--- config.mk ---
export PLATFORM = asap7
export DESIGN_NAME = johnson_decoder
export DESIGN_NICKNAME = d
export VERILOG_FILES = /design/src/rtl/johnson_decoder.sv
export SDC_FILE = /design/constraint.sdc
export NUM_CORES = 1
export LEC_CHECK = 0
export BUFFER_PORTS_ARGS = -buffer_cell BUFx2_ASAP7_75t_R
export CAP_MARGIN = 20
export CORE_MARGIN = 2
export CORE_UTILIZATION = 57
export CORNER = TC
export DETAILED_ROUTE_END_ITERATION = 7
export PLACE_DENSITY_LB_ADDON = 0.12
export SETUP_SLACK_MARGIN = 40.0
export SYNTH_ARGS = -nofsm -noshare
export SYNTH_HDL_FRONTEND = slang
export SYNTH_SLANG_ARGS = --single-unit
export TNS_END_PERCENT = 50
--- constraint.sdc ---
# times in ps, capacitances in fF
create_clock -name clk -period 918 [get_ports clk]
set_input_delay 45.9 -clock clk [delete_from_list [all_inputs] [get_ports clk]]
set_output_delay 45.9 -clock clk [all_outputs]
set_load 5 [all_outputs]
--- src/rtl/johnson_decoder.sv ---
// -----------------------------------------------------------------------------
// johnson_decoder
//
// Receive-side phase decoder and health monitor for an 8-bit Johnson counter.
// On every edge where en=1 the eight counter bits are sampled and checked:
//   - legality: at most one 0/1 boundary between adjacent bits (16 codes),
//   - decode:   q7=0 -> phase = ones (0..7); q7=1 -> phase = 8 + zeros (8..15),
//   - sequence: each legal sample must be exactly one phase (mod 16) ahead of
//               the previous legal sample.
// LOCK_CNT consecutive correct steps establish lock. Any mis-step while locked
// pulses seq_err, bumps a saturating error counter and drops lock.
//
// Ports
//   clk          in   rising-edge clock
//   rst          in   asynchronous reset, active-low
//   en           in   sample strobe
//   q7..q0       in   Johnson counter bits, q7 = MSB
//   phase        out  [3:0] decoded phase of the last legal sample
//   phase_valid  out  last accepted sample was legal
//   illegal      out  one-cycle pulse: accepted sample was not a Johnson code
//   seq_err      out  one-cycle pulse: mis-step detected while locked
//   locked       out  sequence tracking established
//   err_cnt      out  [ERR_W-1:0] saturating count of seq_err pulses
// -----------------------------------------------------------------------------
module johnson_decoder #(
  parameter int LOCK_CNT = 4,
  parameter int ERR_W    = 8
) (
  input  logic             clk,
  input  logic             rst,
  input  logic             en,
  input  logic             q7,
  input  logic             q6,
  input  logic             q5,
  input  logic             q4,
  input  logic             q3,
  input  logic             q2,
  input  logic             q1,
  input  logic             q0,
  output logic [3:0]       phase,
  output logic             phase_valid,
  output logic             illegal,
  output logic             seq_err,
  output logic             locked,
  output logic [ERR_W-1:0] err_cnt
);

  typedef enum logic {UNLOCKED = 1'b0, LOCKED = 1'b1} state_t;

  localparam logic [3:0]       LOCK_N  = 4'(LOCK_CNT);
  localparam logic [ERR_W-1:0] ERR_MAX = '1;

  function automatic logic [3:0] popcnt8(input logic [7:0] v);
    logic [3:0] c;
    c = 4'd0;
    for (int i = 0; i < 8; i++) c = c + {3'b000, v[i]};
    return c;
  endfunction

  logic [7:0]       q_vec;
  logic [3:0]       ones;
  logic [3:0]       edges;
  logic             legal;
  logic [3:0]       dec;
  logic             step_ok;

  state_t           state_q, state_d;
  logic [3:0]       phase_q, phase_d;
  logic [3:0]       prev_phase_q, prev_phase_d;
  logic             have_prev_q, have_prev_d;
  logic [3:0]       run_cnt_q, run_cnt_d;
  logic             phase_valid_q, phase_valid_d;
  logic             illegal_q, illegal_d;
  logic             seq_err_q, seq_err_d;
  logic             locked_q, locked_d;
  logic [ERR_W-1:0] err_cnt_q, err_cnt_d;

  always_comb begin
    q_vec = {q7, q6, q5, q4, q3, q2, q1, q0};
    ones  = popcnt8(q_vec);
    // Adjacent-bit differences; a Johnson code has at most one boundary.
    edges = popcnt8({1'b0, q_vec[7:1] ^ q_vec[6:0]});
    legal = (edges <= 4'd1);
    // q7=1: 8 + (8 - ones), computed mod 16 (ones=1 gives 15, ones=8 gives 8).
    dec   = q7 ? (4'd8 + (4'd8 - ones)) : ones;
    step_ok = have_prev_q & legal & (dec == prev_phase_q + 4'd1);
  end

  always_comb begin
    state_d       = state_q;
    phase_d       = phase_q;
    prev_phase_d  = prev_phase_q;
    have_prev_d   = have_prev_q;
    run_cnt_d     = run_cnt_q;
    phase_valid_d = phase_valid_q;
    locked_d      = locked_q;
    err_cnt_d     = err_cnt_q;
    illegal_d     = 1'b0;
    seq_err_d     = 1'b0;

    if (en) begin
      illegal_d     = !legal;
      phase_valid_d = legal;
      have_prev_d   = legal;
      if (legal) begin
        phase_d      = dec;
        prev_phase_d = dec;
      end

      case (state_q)
        UNLOCKED: begin
          if (step_ok) begin
            if (run_cnt_q + 4'd1 == LOCK_N) begin
              state_d   = LOCKED;
              locked_d  = 1'b1;
              run_cnt_d = 4'd0;
            end else begin
              run_cnt_d = run_cnt_q + 4'd1;
            end
          end else begin
            run_cnt_d = 4'd0;
          end
        end
        LOCKED: begin
          // A legal offender has already been loaded as the new reference
          // above, so re-lock counting starts with the following sample.
          if (!step_ok) begin
            seq_err_d = 1'b1;
            err_cnt_d = (err_cnt_q == ERR_MAX) ? err_cnt_q : err_cnt_q + 1'b1;
            state_d   = UNLOCKED;
            locked_d  = 1'b0;
            run_cnt_d = 4'd0;
          end
        end
        default: begin
          state_d  = UNLOCKED;
          locked_d = 1'b0;
        end
      endcase
    end
  end

  always_ff @(posedge clk or negedge rst) begin
    if (!rst) begin
      state_q       <= UNLOCKED;
      phase_q       <= 4'd0;
      prev_phase_q  <= 4'd0;
      have_prev_q   <= 1'b0;
      run_cnt_q     <= 4'd0;
      phase_valid_q <= 1'b0;
      illegal_q     <= 1'b0;
      seq_err_q     <= 1'b0;
      locked_q      <= 1'b0;
      err_cnt_q     <= '0;
    end else begin
      state_q       <= state_d;
      phase_q       <= phase_d;
      prev_phase_q  <= prev_phase_d;
      have_prev_q   <= have_prev_d;
      run_cnt_q     <= run_cnt_d;
      phase_valid_q <= phase_valid_d;
      illegal_q     <= illegal_d;
      seq_err_q     <= seq_err_d;
      locked_q      <= locked_d;
      err_cnt_q     <= err_cnt_d;
    end
  end

  assign phase       = phase_q;
  assign phase_valid = phase_valid_q;
  assign illegal     = illegal_q;
  assign seq_err     = seq_err_q;
  assign locked      = locked_q;
  assign err_cnt     = err_cnt_q;

endmodule

* Word-level counts from Yosys, hierarchy flattened
Cells that the tools add are included.
** Word-level totals
- Flip-flop bits (word level) :: 21
- Input bits :: 11
- Output and inout bits :: 16
** Operators by class
- Add/sub/neg operators :: 18
- Order comparisons :: 1
- Eq/ne operators :: 6
- Multiplexer cells :: 17
- Bitwise gates (word level) :: 6
- Reductions and logical operators :: 5
** Operator list (number)
- 4-bit by 1-bit adder with 4-bit output :: 7
- 4-bit 2-to-1 mux :: 4
- 1-bit 2-to-1 mux :: 10
- 3-bit by 1-bit adder with 4-bit output :: 2
- 4-bit by 1-bit adder with 4-bit output (second input constant) :: 2
- 8-bit by 1-bit adder with 8-bit output (second input constant) :: 1
- 8-bit == test (second input constant) :: 1
- 4-bit case mux with 2 select lines :: 1
- 4-bit AND reduction :: 2
- 7-bit XOR :: 1
- 2-bit by 1-bit adder with 3-bit output :: 2
- 2-bit inequality test (second input constant) :: 3
- 1-bit by 1-bit adder with 2-bit output :: 2
- 4-bit adder (first input constant) :: 1
- 4-bit by 3-bit == test with 1-bit output (second input constant) :: 1
- 4-bit == test :: 1
- 4-bit by 1-bit <= comparator with 1-bit output (second input constant) :: 1
- 1-bit case mux with 2 select lines :: 2
- 2-bit AND reduction :: 2
- 4-bit subtractor (first input constant) :: 1
- 1-bit NOT :: 3
- 1-bit bitwise AND :: 2
- 1-bit zero test :: 1

* Depth between registers and ports, before layout
Gate-level depths: netlist of run 1.
- Word-level depth :: 15
- Depth in mapped cells :: 18

* Least setup slack after synthesis of run 1
No wires, ideal clock.
- Path kind :: input-to-reg
- From :: input q7
- To :: register run_cnt_q[2]
- Library setup time :: 21.0 ps
- Data arrival time :: 713.9 ps
- Data required time :: 897.0 ps
- Setup slack :: 183.1 ps
- Stages :: 18
- Cells stage by stage :: BUFx4f -> INVx1 -> FAx1 -> FAx1 -> INVx1 -> FAx1 -> INVx1 -> NAND2x1 -> FAx1 -> AND2x2 -> OA211x2 -> AO21x1 -> OR5x1 -> OR5x1 -> BUFx6f -> BUFx12f -> OR3x1 -> NAND2x2
** On the way
- Word-level cells in the longest chain between the ends :: 8
- Elaborated cells on any way between the ends :: 14
** RTL lines
- from (decl) :: RTL line 32 : input logic q7,
- 4-bit by 1-bit adder with 4-bit output :: RTL line 56 : for (int i = 0; i < 8; i++) c = c + {3'b000, v[i]};
- 4-bit subtractor :: RTL line 85 : dec = q7 ? (4'd8 + (4'd8 - ones)) : ones;
- 4-bit adder :: RTL line 85
- 4-bit 2-to-1 mux :: RTL line 85
- 4-bit == test :: RTL line 86 : step_ok = have_prev_q & legal & (dec == prev_phase_q + 4'd1);
- 1-bit bitwise AND * :: RTL line 86
- 4-bit 2-to-1 mux or 2-bit inequality test (tied branches)
- 4-bit case mux with 2 select lines or 2-bit AND reduction (tied branches)
- to (signal assigned) :: RTL line 160 : run_cnt_q <= run_cnt_d;
- to (decl) :: RTL line 71 : logic [3:0] run_cnt_q, run_cnt_d;
Every way passes the cells marked *; elsewhere a longest branch is shown, timed or not.
A chain may end at the register's enable or synchronous reset.

* Worst setup path in the final report of run 1
- From :: input q7
- To :: register err_cnt_q[4], in the netlist err_cnt[4]
** On the way
- Word-level cells in the longest chain between the ends :: 8
- Elaborated cells on any way between the ends :: 12
** RTL lines
- 4-bit by 1-bit adder with 4-bit output :: RTL line 56
- 4-bit subtractor :: RTL line 85
- 4-bit adder :: RTL line 85
- 4-bit 2-to-1 mux :: RTL line 85
- 4-bit == test :: RTL line 86
- 1-bit bitwise AND * :: RTL line 86
- 1-bit NOT (no source line) *
- 4-bit AND reduction (no source line) *
- to (signal assigned) :: RTL line 165 : err_cnt_q <= err_cnt_d;
- to (decl) :: RTL line 76 : logic [ERR_W-1:0] err_cnt_q, err_cnt_d;
Marked as above.

==> flow_summary.json, run 1 <==
{
  "outcome": "finished clean",
  "arrival_ps": 813,
  "gr-total-overflow": 0,
  "p_leak_nw": 18.1,
  "ys_top_cells_by_area": "DFFASRHQNx1, INVx1, XNOR2x2, OR3x1, FAx1",
  "grt_pass1_wl_um": 686,
  "dominantRegCellSynth": "DFFASRHQNx1",
  "yosysMostFrequentCell": "INVx1",
  "tightest_slew_ps": 146,
  "fmax_mhz": 1280,
  "grt_pass1_vias": 1579,
  "dr_total_vias": 1709,
  "p_per_area_mw_per_mm2": 3760,
  "post_synth_instance_area_um2": 23.6,
  "synth_top_area_share_pct": 33.7,
  "yosysWarnings": 1,
  "root_buffer": "BUFx2",
  "grt_max_degree": 22,
  "max-clock-path-buffers": 2,
  "setup_viol": 0,
  "cts_made_buffers": 3,
  "hold_slack_ps": 3.06,
  "track_usage_pct": 4.63,
  "drtAntennaViolNets": 0,
  "fp.dieH_um": 10.4,
  "ioPinCount": 27,
  "wire_per_inst_um": 1.54,
  "clkTransAtPathRegs_ps": 35,
  "rsz0062_at_grt": "no",
  "tns_ps": 0,
  "ys_types": 34,
  "cp_max_fo": 19,
  "place.gp.congestion": 0.507,
  "seq_area_frac_synth_pct": 33.7,
  "reg2reg_to": "err_cnt[4]",
  "hold_viol": 0,
  "die_x_um": 10.4,
  "synth-seq-cells": 21,
  "worstPathRequired_ps": 947,
  "cts_tree": "built",
  "startpoint_type": "input pin",
  "timing.final.crit_period_ps": 784,
  "postCtsHoldBufs": 0,
  "clkSinkCount": 21,
  "drive_gt1_share_pct": 29.9,
  "fin_skew_ps": 4.25,
  "r2r_cells": 7,
  "post-dp-hpwl_um": 341,
  "drtIter0Drc": 49,
  "port_buffers": 26,
  "syn_inst": 182,
  "yosysTopAreaCell": "DFFASRHQNx1",
  "reg2reg_slack_ps": 495,
  "critPathKind": "input pin to flop",
  "cts-resized-gates": 0,
  "area_delta_synth_final_pct": 14.5,
  "cts_max_level": 1,
  "ir_worst_vdd_mv": 1.48,
  "dr.pass1.iters": 2,
  "hp-class": "input pin to async pin",
  "initial_utilization_pct": 59.8,
  "cts_setup_buffers": 0,
  "clk_latency_ps": 47,
  "async_reset_ff_share_pct": 100,
  "drc": 0,
  "dieArea_um2": 109,
  "slew_headroom_pct": 54.2,
  "reg2reg_from": "prev_phase_q[1]",
  "wirelength_um": 416,
  "cap_violations": 0,
  "finalCritPeriodShare_pct": 85.4,
  "end_kind": "flop",
  "diodes": 0,
  "placementRows": 23,
  "core-area_um2": 39.6,
  "finalMaxSlewViolations": 0,
  "yosys-top-cells-count": "INVx1, DFFASRHQNx1, OR3x1",
  "via_per_inst": 6.33,
  "final_nets": 240,
  "synth.avg_cell_area_um2": 0.130
}
## cells by family after synthesis
group,count (synthesis),share of synthesized area (%)
AND/OR/NAND/NOR,66,26.6
buffers and inverters,42,10.4
AO/OA/AOI/OAI,35,16.8
flip-flops,21,33.7
XOR/XNOR,13,8.94
adder cells (fa/ha/maj),4,3.45
other,1,0.185
## per-stage QoR
stage / utilization, % / instances / area [um^2] / total power, mW / setup slack, ps
2_1_floorplan: - / 202 / 24.5 / 0.0811 / 183
3_3_place_gp: 67.7 / 266 / 26.8 / 0.0894 / 106
3_5_place_dp: 67.7 / 266 / 26.8 / 0.0903 / 79.5
4_1_cts: 68.5 / 270 / 27.1 / 0.102 / 135
5_1_grt: 68.5 / 270 / 27.1 / 0.106 / 97.1
6_report: 68.5 / 270 / 27.1 / 0.102 / 134
## cell type report
type / count / area [um^2]
tie cells: 21 / 0.919
clock buffers: 4 / 0.292
inverters: 34 / 1.49
well taps: 46 / 1.34
fillers: 221 / 12.5
multi-input cells: 118 / 13.2
flip-flops and latches: 21 / 7.96
repair buffers: 26 / 1.90
## state kept, by name, summed over array words and instances (netlist names)
signal / cells
prev_phase_q: 4
state_q: 1
run_cnt_q: 4
err_cnt: 8
phase_valid: 1
seq_err: 1
illegal: 1
locked: 1
## worst max-delay path, stage by stage
cell and delay (ps):
BUFx2 27, INVx1 27, FAx1 63, FAx1 73, INVx1 20, FAx1 82
INVx1 21, NAND2x1 20, FAx1 111, AND2x2 46, OA211x2 32, AO21x1 23
OR5x1 43, OR5x1 101, AND5x1 58, AOI21x1 16
## routing by layer
| metal | vias to the layer above | wire (um) | GRT usage [%] |
|---|---|---|---|
| M4 | 17 | 39 | 1.64 |
| M5 | 0 | 14 | 1.24 |
| M2 | 947 | 161 | 10.7 |
| M7 | - | 0 | 0 |
| M6 | 0 | 0 | 0 |
| M1 | 656 | - | - |
| M3 | 89 | 200 | 8.94 |
## how the worst max path moves through the flow
stage / start / to / slack (ps) / depth (start not counted)
5_1_grt: q7 / err_cnt[4] / 97 / 16
4_1_cts: q7 / err_cnt[4] / 135 / 16
6_report: q7 / err_cnt[4] / 134 / 16
3_5_place_dp: q7 / err_cnt[5] / 80 / 16
2_1_floorplan: q7 / run_cnt_q[2] / 183 / 18
3_3_place_gp: q7 / err_cnt[5] / 106 / 16
## power breakdown
part	switching, mW	internal [mW]	leakage [nW]
registers	0.00632	0.0265	3.50
logic	0.0306	0.0260	14.3
clock network	0.00793	0.00446	0.273
total	0.0449	0.0570	18.1
## cells in the final DEF, fill, tap and decap left out, drive strengths merged
cell and count:
BUF 30, OR5 2, OAI22 1, AO21 9
AND3 9, AND5 1, NAND2 10, OR2 5
OA211 3, AO221 2, AND4 7, AOI21 5
OR3 12, TIEHI 21, XNOR2 11, XOR2 2
NOR2 9, OA22 2, NAND3 2, OAI21 4
DFFASRHQN 21, AND2 6, OA21 7, INV 34
OR4 3, AOI22 1, AOI221 1, FA 4
Power figures use the tool's default switching activity.
==> run 2: changes to the inputs <==
--- a/config.mk
+++ b/config.mk
@@ -11,7 +11,7 @@
 export CORE_UTILIZATION = 57
 export CORNER = TC
 export DETAILED_ROUTE_END_ITERATION = 7
-export PLACE_DENSITY_LB_ADDON = 0.12
+export PLACE_DENSITY = 0.81
 export SETUP_SLACK_MARGIN = 40.0
 export SYNTH_ARGS = -nofsm -noshare
 export SYNTH_HDL_FRONTEND = slang
==> flow_summary.json, run 2 (synthesized netlist as in run 1, its figures left out) <==
{
  "outcome": "finished clean",
  "cts_made_buffers": 3,
  "track_usage_pct": 4.47,
  "die_x_um": 10.4,
  "initial_utilization_pct": 59.8,
  "cts_setup_buffers": 0,
  "timing.final.crit_period_ps": 770,
  "regArea_um2": 7.96,
  "wirelength_um": 414,
  "clkTransAtPathRegs_ps": 38,
  "dr_total_vias": 1705,
  "place.gp.congestion": 0.504,
  "gr-total-overflow": 0,
  "p_switching_uw": 45.4,
  "post-dp-hpwl_um": 338,
  "drc": 0,
  "arrival_ps": 798,
  "dr.pass1.iters": 4,
  "wire_per_inst_um": 1.53,
  "tns_ps": 0,
  "postPlaceCellArea_um2": 26.8,
  "tightest_slew_ps": 143,
  "grt_pass1_wl_um": 670,
  "cts_tree": "built",
  "area_delta_synth_final_pct": 15.1,
  "p_per_area_mw_per_mm2": 3890,
  "drive_gt1_share_pct": 29.9,
  "hp-class": "input pin to async pin",
  "fp.dieH_um": 10.4,
  "cp_max_fo": 19,
  "power.total_uw": 106,
  "hold_viol": 0,
  "fmax_mhz": 1300,
  "crit_top_cell": "FAx1",
  "placementRows": 23,
  "clkSinkCount": 21,
  "critPathKind": "input pin to flop",
  "worstPathRequired_ps": 946,
  "postCtsHoldBufs": 0,
  "pre_cts_ws_ps": 86.4,
  "slew_headroom_pct": 55.4,
  "ioPinCount": 27,
  "power_frac_comb_pct": 53.4,
  "dieArea_um2": 109,
  "layout_commonest_cell": "INVx1",
  "postLayoutSetupSlackWorst_ps": 148,
  "clk_latency_ps": 48,
  "crit_path_top_delay_cell": "FAx1",
  "startpoint_type": "input pin",
  "max-clock-path-buffers": 2,
  "seqPwrFrac_pct": 31.2,
  "end_kind": "flop",
  "p_sw_share_pct": 42.9,
  "finalMaxSlewViolations": 0,
  "root_buffer": "BUFx2",
  "ir_worst_vdd_mv": 1.37,
  "fillers": 240,
  "port_buffers": 26,
  "cts-resized-gates": 0,
  "multi_input_comb_area_um2": 13.2,
  "layout_common_cells": "INVx1, BUFx2, DFFASRHQNx1, TIEHIx1, OR3x1",
  "setup_viol": 0,
  "diodes": 0,
  "worstPathCellList": "BUFx2 > INVx1 > FAx1 > FAx1 > INVx1 > FAx1 > INVx1 > NAND2x1 > FAx1 > AND2x2 > OA211x2 > AO21x1 > OR5x1 > OR5x1 > AND5x1 > XNOR2x1",
  "via_per_inst": 6.31,
  "p_leak_nw": 18.3,
  "core-area_um2": 39.6,
  "finalCritPeriodShare_pct": 83.9,
  "drtAntennaViolNets": 0,
  "rsz0062_at_grt": "no",
  "fin_area_um2": 27.2,
  "grt_max_degree": 22,
  "cell_internal_pwr_uw": 60.5,
  "fin_skew_ps": 4.33,
  "final_nets": 240,
  "clock_power_share_pct": 15.5,
  "grt_pass1_vias": 1487,
  "critPathMaxStageDelay_ps": 111,
  "cts_max_level": 1,
  "drtIter0Drc": 21,
  "largest_register_ffs": 8,
  "cap_violations": 0
}
==> run 2: changes by cell type in the layout (fill, tap and decap cells not counted) <==
cell / change
BUFx2: -1
BUFx10: +1
==> run 2: power groups by stage <==
stage / combinational (mW) / clock, mW / sequential, mW
2_1_floorplan: 0.0498 / 0 / 0.0313
3_3_place_gp: 0.0562 / 0 / 0.0336
3_5_place_dp: 0.0564 / 0 / 0.0338
4_1_cts: 0.0568 / 0.0168 / 0.0330
5_1_grt: 0.0591 / 0.0176 / 0.0334
6_report: 0.0565 / 0.0164 / 0.0330
==> run 2: area by class of cell <==
class / count / area share (%)
Clock buffer: 4 / 1.55
Inverter: 34 / 5.46
Multi-Input combinational cell: 118 / 48.5
Sequential cell: 21 / 29.2
Tap cell: 46 / 4.93
Tie cell: 21 / 3.37
Timing Repair Buffer: 26 / 6.96
==> run 2: routing by layer <==
metal  global-route usage, %  wire length [um]
M2                      10.1               156
M3                      8.72               199
M4                      1.97                45
M5                      1.01                12
M6                         0                 0
M7                         0                 0
==> run 2: stage by stage <==
stage | instances | hold WS [ps] | utilization (%)
2_1_floorplan | 202 | 24.7 | -
3_3_place_gp | 266 | 61.2 | 67.7
3_5_place_dp | 266 | 60.8 | 67.7
4_1_cts | 270 | 2.15 | 68.8
5_1_grt | 270 | 1.46 | 68.8
6_report | 270 | 2.40 | 68.8
==> run 2: worst max-delay path: cells and delay by family <==
family	cells	cell delay [ps]
adders and majority gates	4	322
and+or+nand+nor	5	265
buffers and inverters	4	93
AOI/OAI and AO/OA	2	53
xor gates and xnor gates	1	15
==> run 2: worst paths after layout <==
check / startpoint / to / slack (ps) / cells after the start
worst max-delay path: q7 / err_cnt[5] / 148 / 16
worst min-delay path: rst / err_cnt[5] / 2 / 1
worst max register to register: prev_phase_q[1] / err_cnt[5] / 500 / 7
worst min register to register: phase_valid / phase_valid / 59 / 1
max in group asynchronous: rst / prev_phase_q[3] / 890 / 1
min in group clk: en / run_cnt_q[1] / 27 / 2
==> run 3: changes to the inputs <==
--- a/config.mk
+++ b/config.mk
@@ -8,10 +8,10 @@
 export BUFFER_PORTS_ARGS = -buffer_cell BUFx2_ASAP7_75t_R
 export CAP_MARGIN = 20
 export CORE_MARGIN = 2
-export CORE_UTILIZATION = 57
+export CORE_UTILIZATION = 52
 export CORNER = TC
 export DETAILED_ROUTE_END_ITERATION = 7
-export PLACE_DENSITY = 0.81
+export PLACE_DENSITY = 0.78
 export SETUP_SLACK_MARGIN = 40.0
 export SYNTH_ARGS = -nofsm -noshare
 export SYNTH_HDL_FRONTEND = slang
==> constraint.sdc (replaced) <==
# times in ps, capacitances in fF
create_clock -name clk -period 680 [get_ports clk]
set_input_delay 34 -clock clk [delete_from_list [all_inputs] [get_ports clk]]
set_output_delay 34 -clock clk [all_outputs]
set_load 5 [all_outputs]
==> flow_summary.json, run 3 (synthesized netlist as in run 1, its figures left out) <==
{
  "outcome": "finished clean",
  "wirelength_um": 414,
  "regArea_um2": 7.96,
  "cts_tree": "built",
  "p_per_area_mw_per_mm2": 5190,
  "pre_cts_ws_ps": -15.4,
  "final_nets": 246,
  "initial_utilization_pct": 54.9,
  "clkTransAtPathRegs_ps": 37,
  "tns_ps": 0,
  "grt_pass1_wl_um": 692,
  "crit_top_cell": "FAx1",
  "r2r_cells": 8,
  "tightest_slew_ps": 91.3,
  "worstPathCellList": "BUFx2 > INVx2 > FAx1 > FAx1 > INVx1 > FAx1 > INVx1 > NAND2x1 > FAx1 > BUFx3 > NOR2x1 > OA211x2 > AO21x1 > OR5x1 > OR5x1 > BUFx6f > AND5x1 > AOI21x1",
  "startpoint_type": "input pin",
  "cts_made_buffers": 3,
  "max-clock-path-buffers": 2,
  "fmax_mhz": 1620,
  "critPathMaxStageDelay_ps": 73,
  "postPlaceCellArea_um2": 27.3,
  "fin_area_um2": 27.9,
  "dr_total_vias": 1673,
  "ir_worst_vdd_mv": 1.15,
  "multi_input_comb_area_um2": 13.2,
  "fillers": 267,
  "cp_max_fo": 19,
  "end_kind": "flop",
  "largest_register_ffs": 8,
  "finalCritPeriodShare_pct": 90.8,
  "finalMaxSlewViolations": 0,
  "crit_family": "adder cells",
  "wire_per_inst_um": 1.49,
  "post-dp-hpwl_um": 330,
  "die_x_um": 10.7,
  "grt_max_degree": 22,
  "critPathKind": "input pin to flop",
  "setup_viol": 0,
  "fp.dieH_um": 10.7,
  "fin_skew_ps": 4.64,
  "drive_gt1_share_pct": 32.6,
  "gr-total-overflow": 0,
  "cap_violations": 0,
  "cts-resized-gates": 0,
  "cts_max_level": 1,
  "layout_commonest_cell": "INVx1",
  "grt_pass1_vias": 1572,
  "hold_viol": 0,
  "arrival_ps": 646,
  "dr.pass1.iters": 4,
  "timing.critical_path.buf_inv": 6,
  "postLayoutSetupSlackWorst_ps": 62.2,
  "timing.final.crit_period_ps": 618,
  "clk_latency_ps": 47,
  "root_buffer": "BUFx2",
  "layout_common_cells": "INVx1, BUFx2, DFFASRHQNx1, TIEHIx1, OR3x1",
  "placementRows": 24,
  "via_per_inst": 6.02,
  "drc": 0,
  "rsz0062_at_grt": "no",
  "clkSinkCount": 21,
  "reg2reg_slack_ps": 319,
  "crit_path_top_delay_cell": "FAx1",
  "area_delta_synth_final_pct": 18.1,
  "drtIter0Drc": 21,
  "worstPathRequired_ps": 709,
  "diodes": 0,
  "reg2reg_to": "err_cnt[4]",
  "ioPinCount": 27,
  "hp-class": "input pin to async pin",
  "drtAntennaViolNets": 0,
  "slew_headroom_pct": 71.5,
  "power.total_uw": 145,
  "core-area_um2": 43.0,
  "reg2reg_from": "prev_phase_q[1]",
  "place.gp.congestion": 0.540,
  "track_usage_pct": 4.55,
  "dieArea_um2": 115,
  "port_buffers": 26,
  "p_leak_nw": 19.3
}
==> run 3: changes by cell type in the layout (fill, tap and decap cells not counted), sizes merged <==
cell,change
BUF,+6
==> run 3: per-layer routing <==
layer	track usage, %	wire length, um
M6	0	0
M4	1.46	38
M3	9.69	207
M2	9.30	154
M7	0	0
M5	1.58	12
==> run 3: metrics by stage <==
stage / hold slack (ps) / std cells / util [%]
6_report: 8.21 / 278 / 64.9
3_3_place_gp: 50.5 / 271 / 63.3
3_5_place_dp: 50.6 / 271 / 63.3
2_1_floorplan: 12.8 / 202 / -
5_1_grt: 8.50 / 278 / 64.9
4_1_cts: 7.78 / 276 / 64.5
==> run 3: what timing repair did <==
item                                    in CTS  in global routing
setup buffers                                0                  2
hold buffers                                 1                  0
pin swaps                                    2                  2
hold endpoints to repair                    21                  0
endpoints found under the setup margin       1                 11
==> run 3: cell type report <==
class	count	share of cell area, %
flip-flops and latches	21	28.5
well taps	48	5.01
multi-input cells	118	47.3
clock buffers	4	1.51
tie cells	21	3.29
repair buffers	32	8.83
inverters	34	5.59
==> run 3: where the power goes <==
| group | internal, mW | switching [mW] | total (mW) |
|---|---|---|---|
| registers | 0.0358 | 0.00863 | 0.0445 |
| logic | 0.0374 | 0.0414 | 0.0788 |
| clock network | 0.0107 | 0.0111 | 0.0218 |
==> run 3: worst max-delay path by stage <==
| stage | start | endpoint | slack (ps) | depth (start not counted) |
|---|---|---|---|---|
| after floorplan | q7 | run_cnt_q[3] | -20 | 18 |
| after global placement | q4 | err_cnt[4] | -7 | 18 |
| after detailed placement | q4 | err_cnt[4] | -15 | 18 |
| after CTS | q4 | err_cnt[4] | 45 | 18 |
| after global routing | q4 | err_cnt[4] | 37 | 18 |
| final | q4 | err_cnt[4] | 62 | 18 |
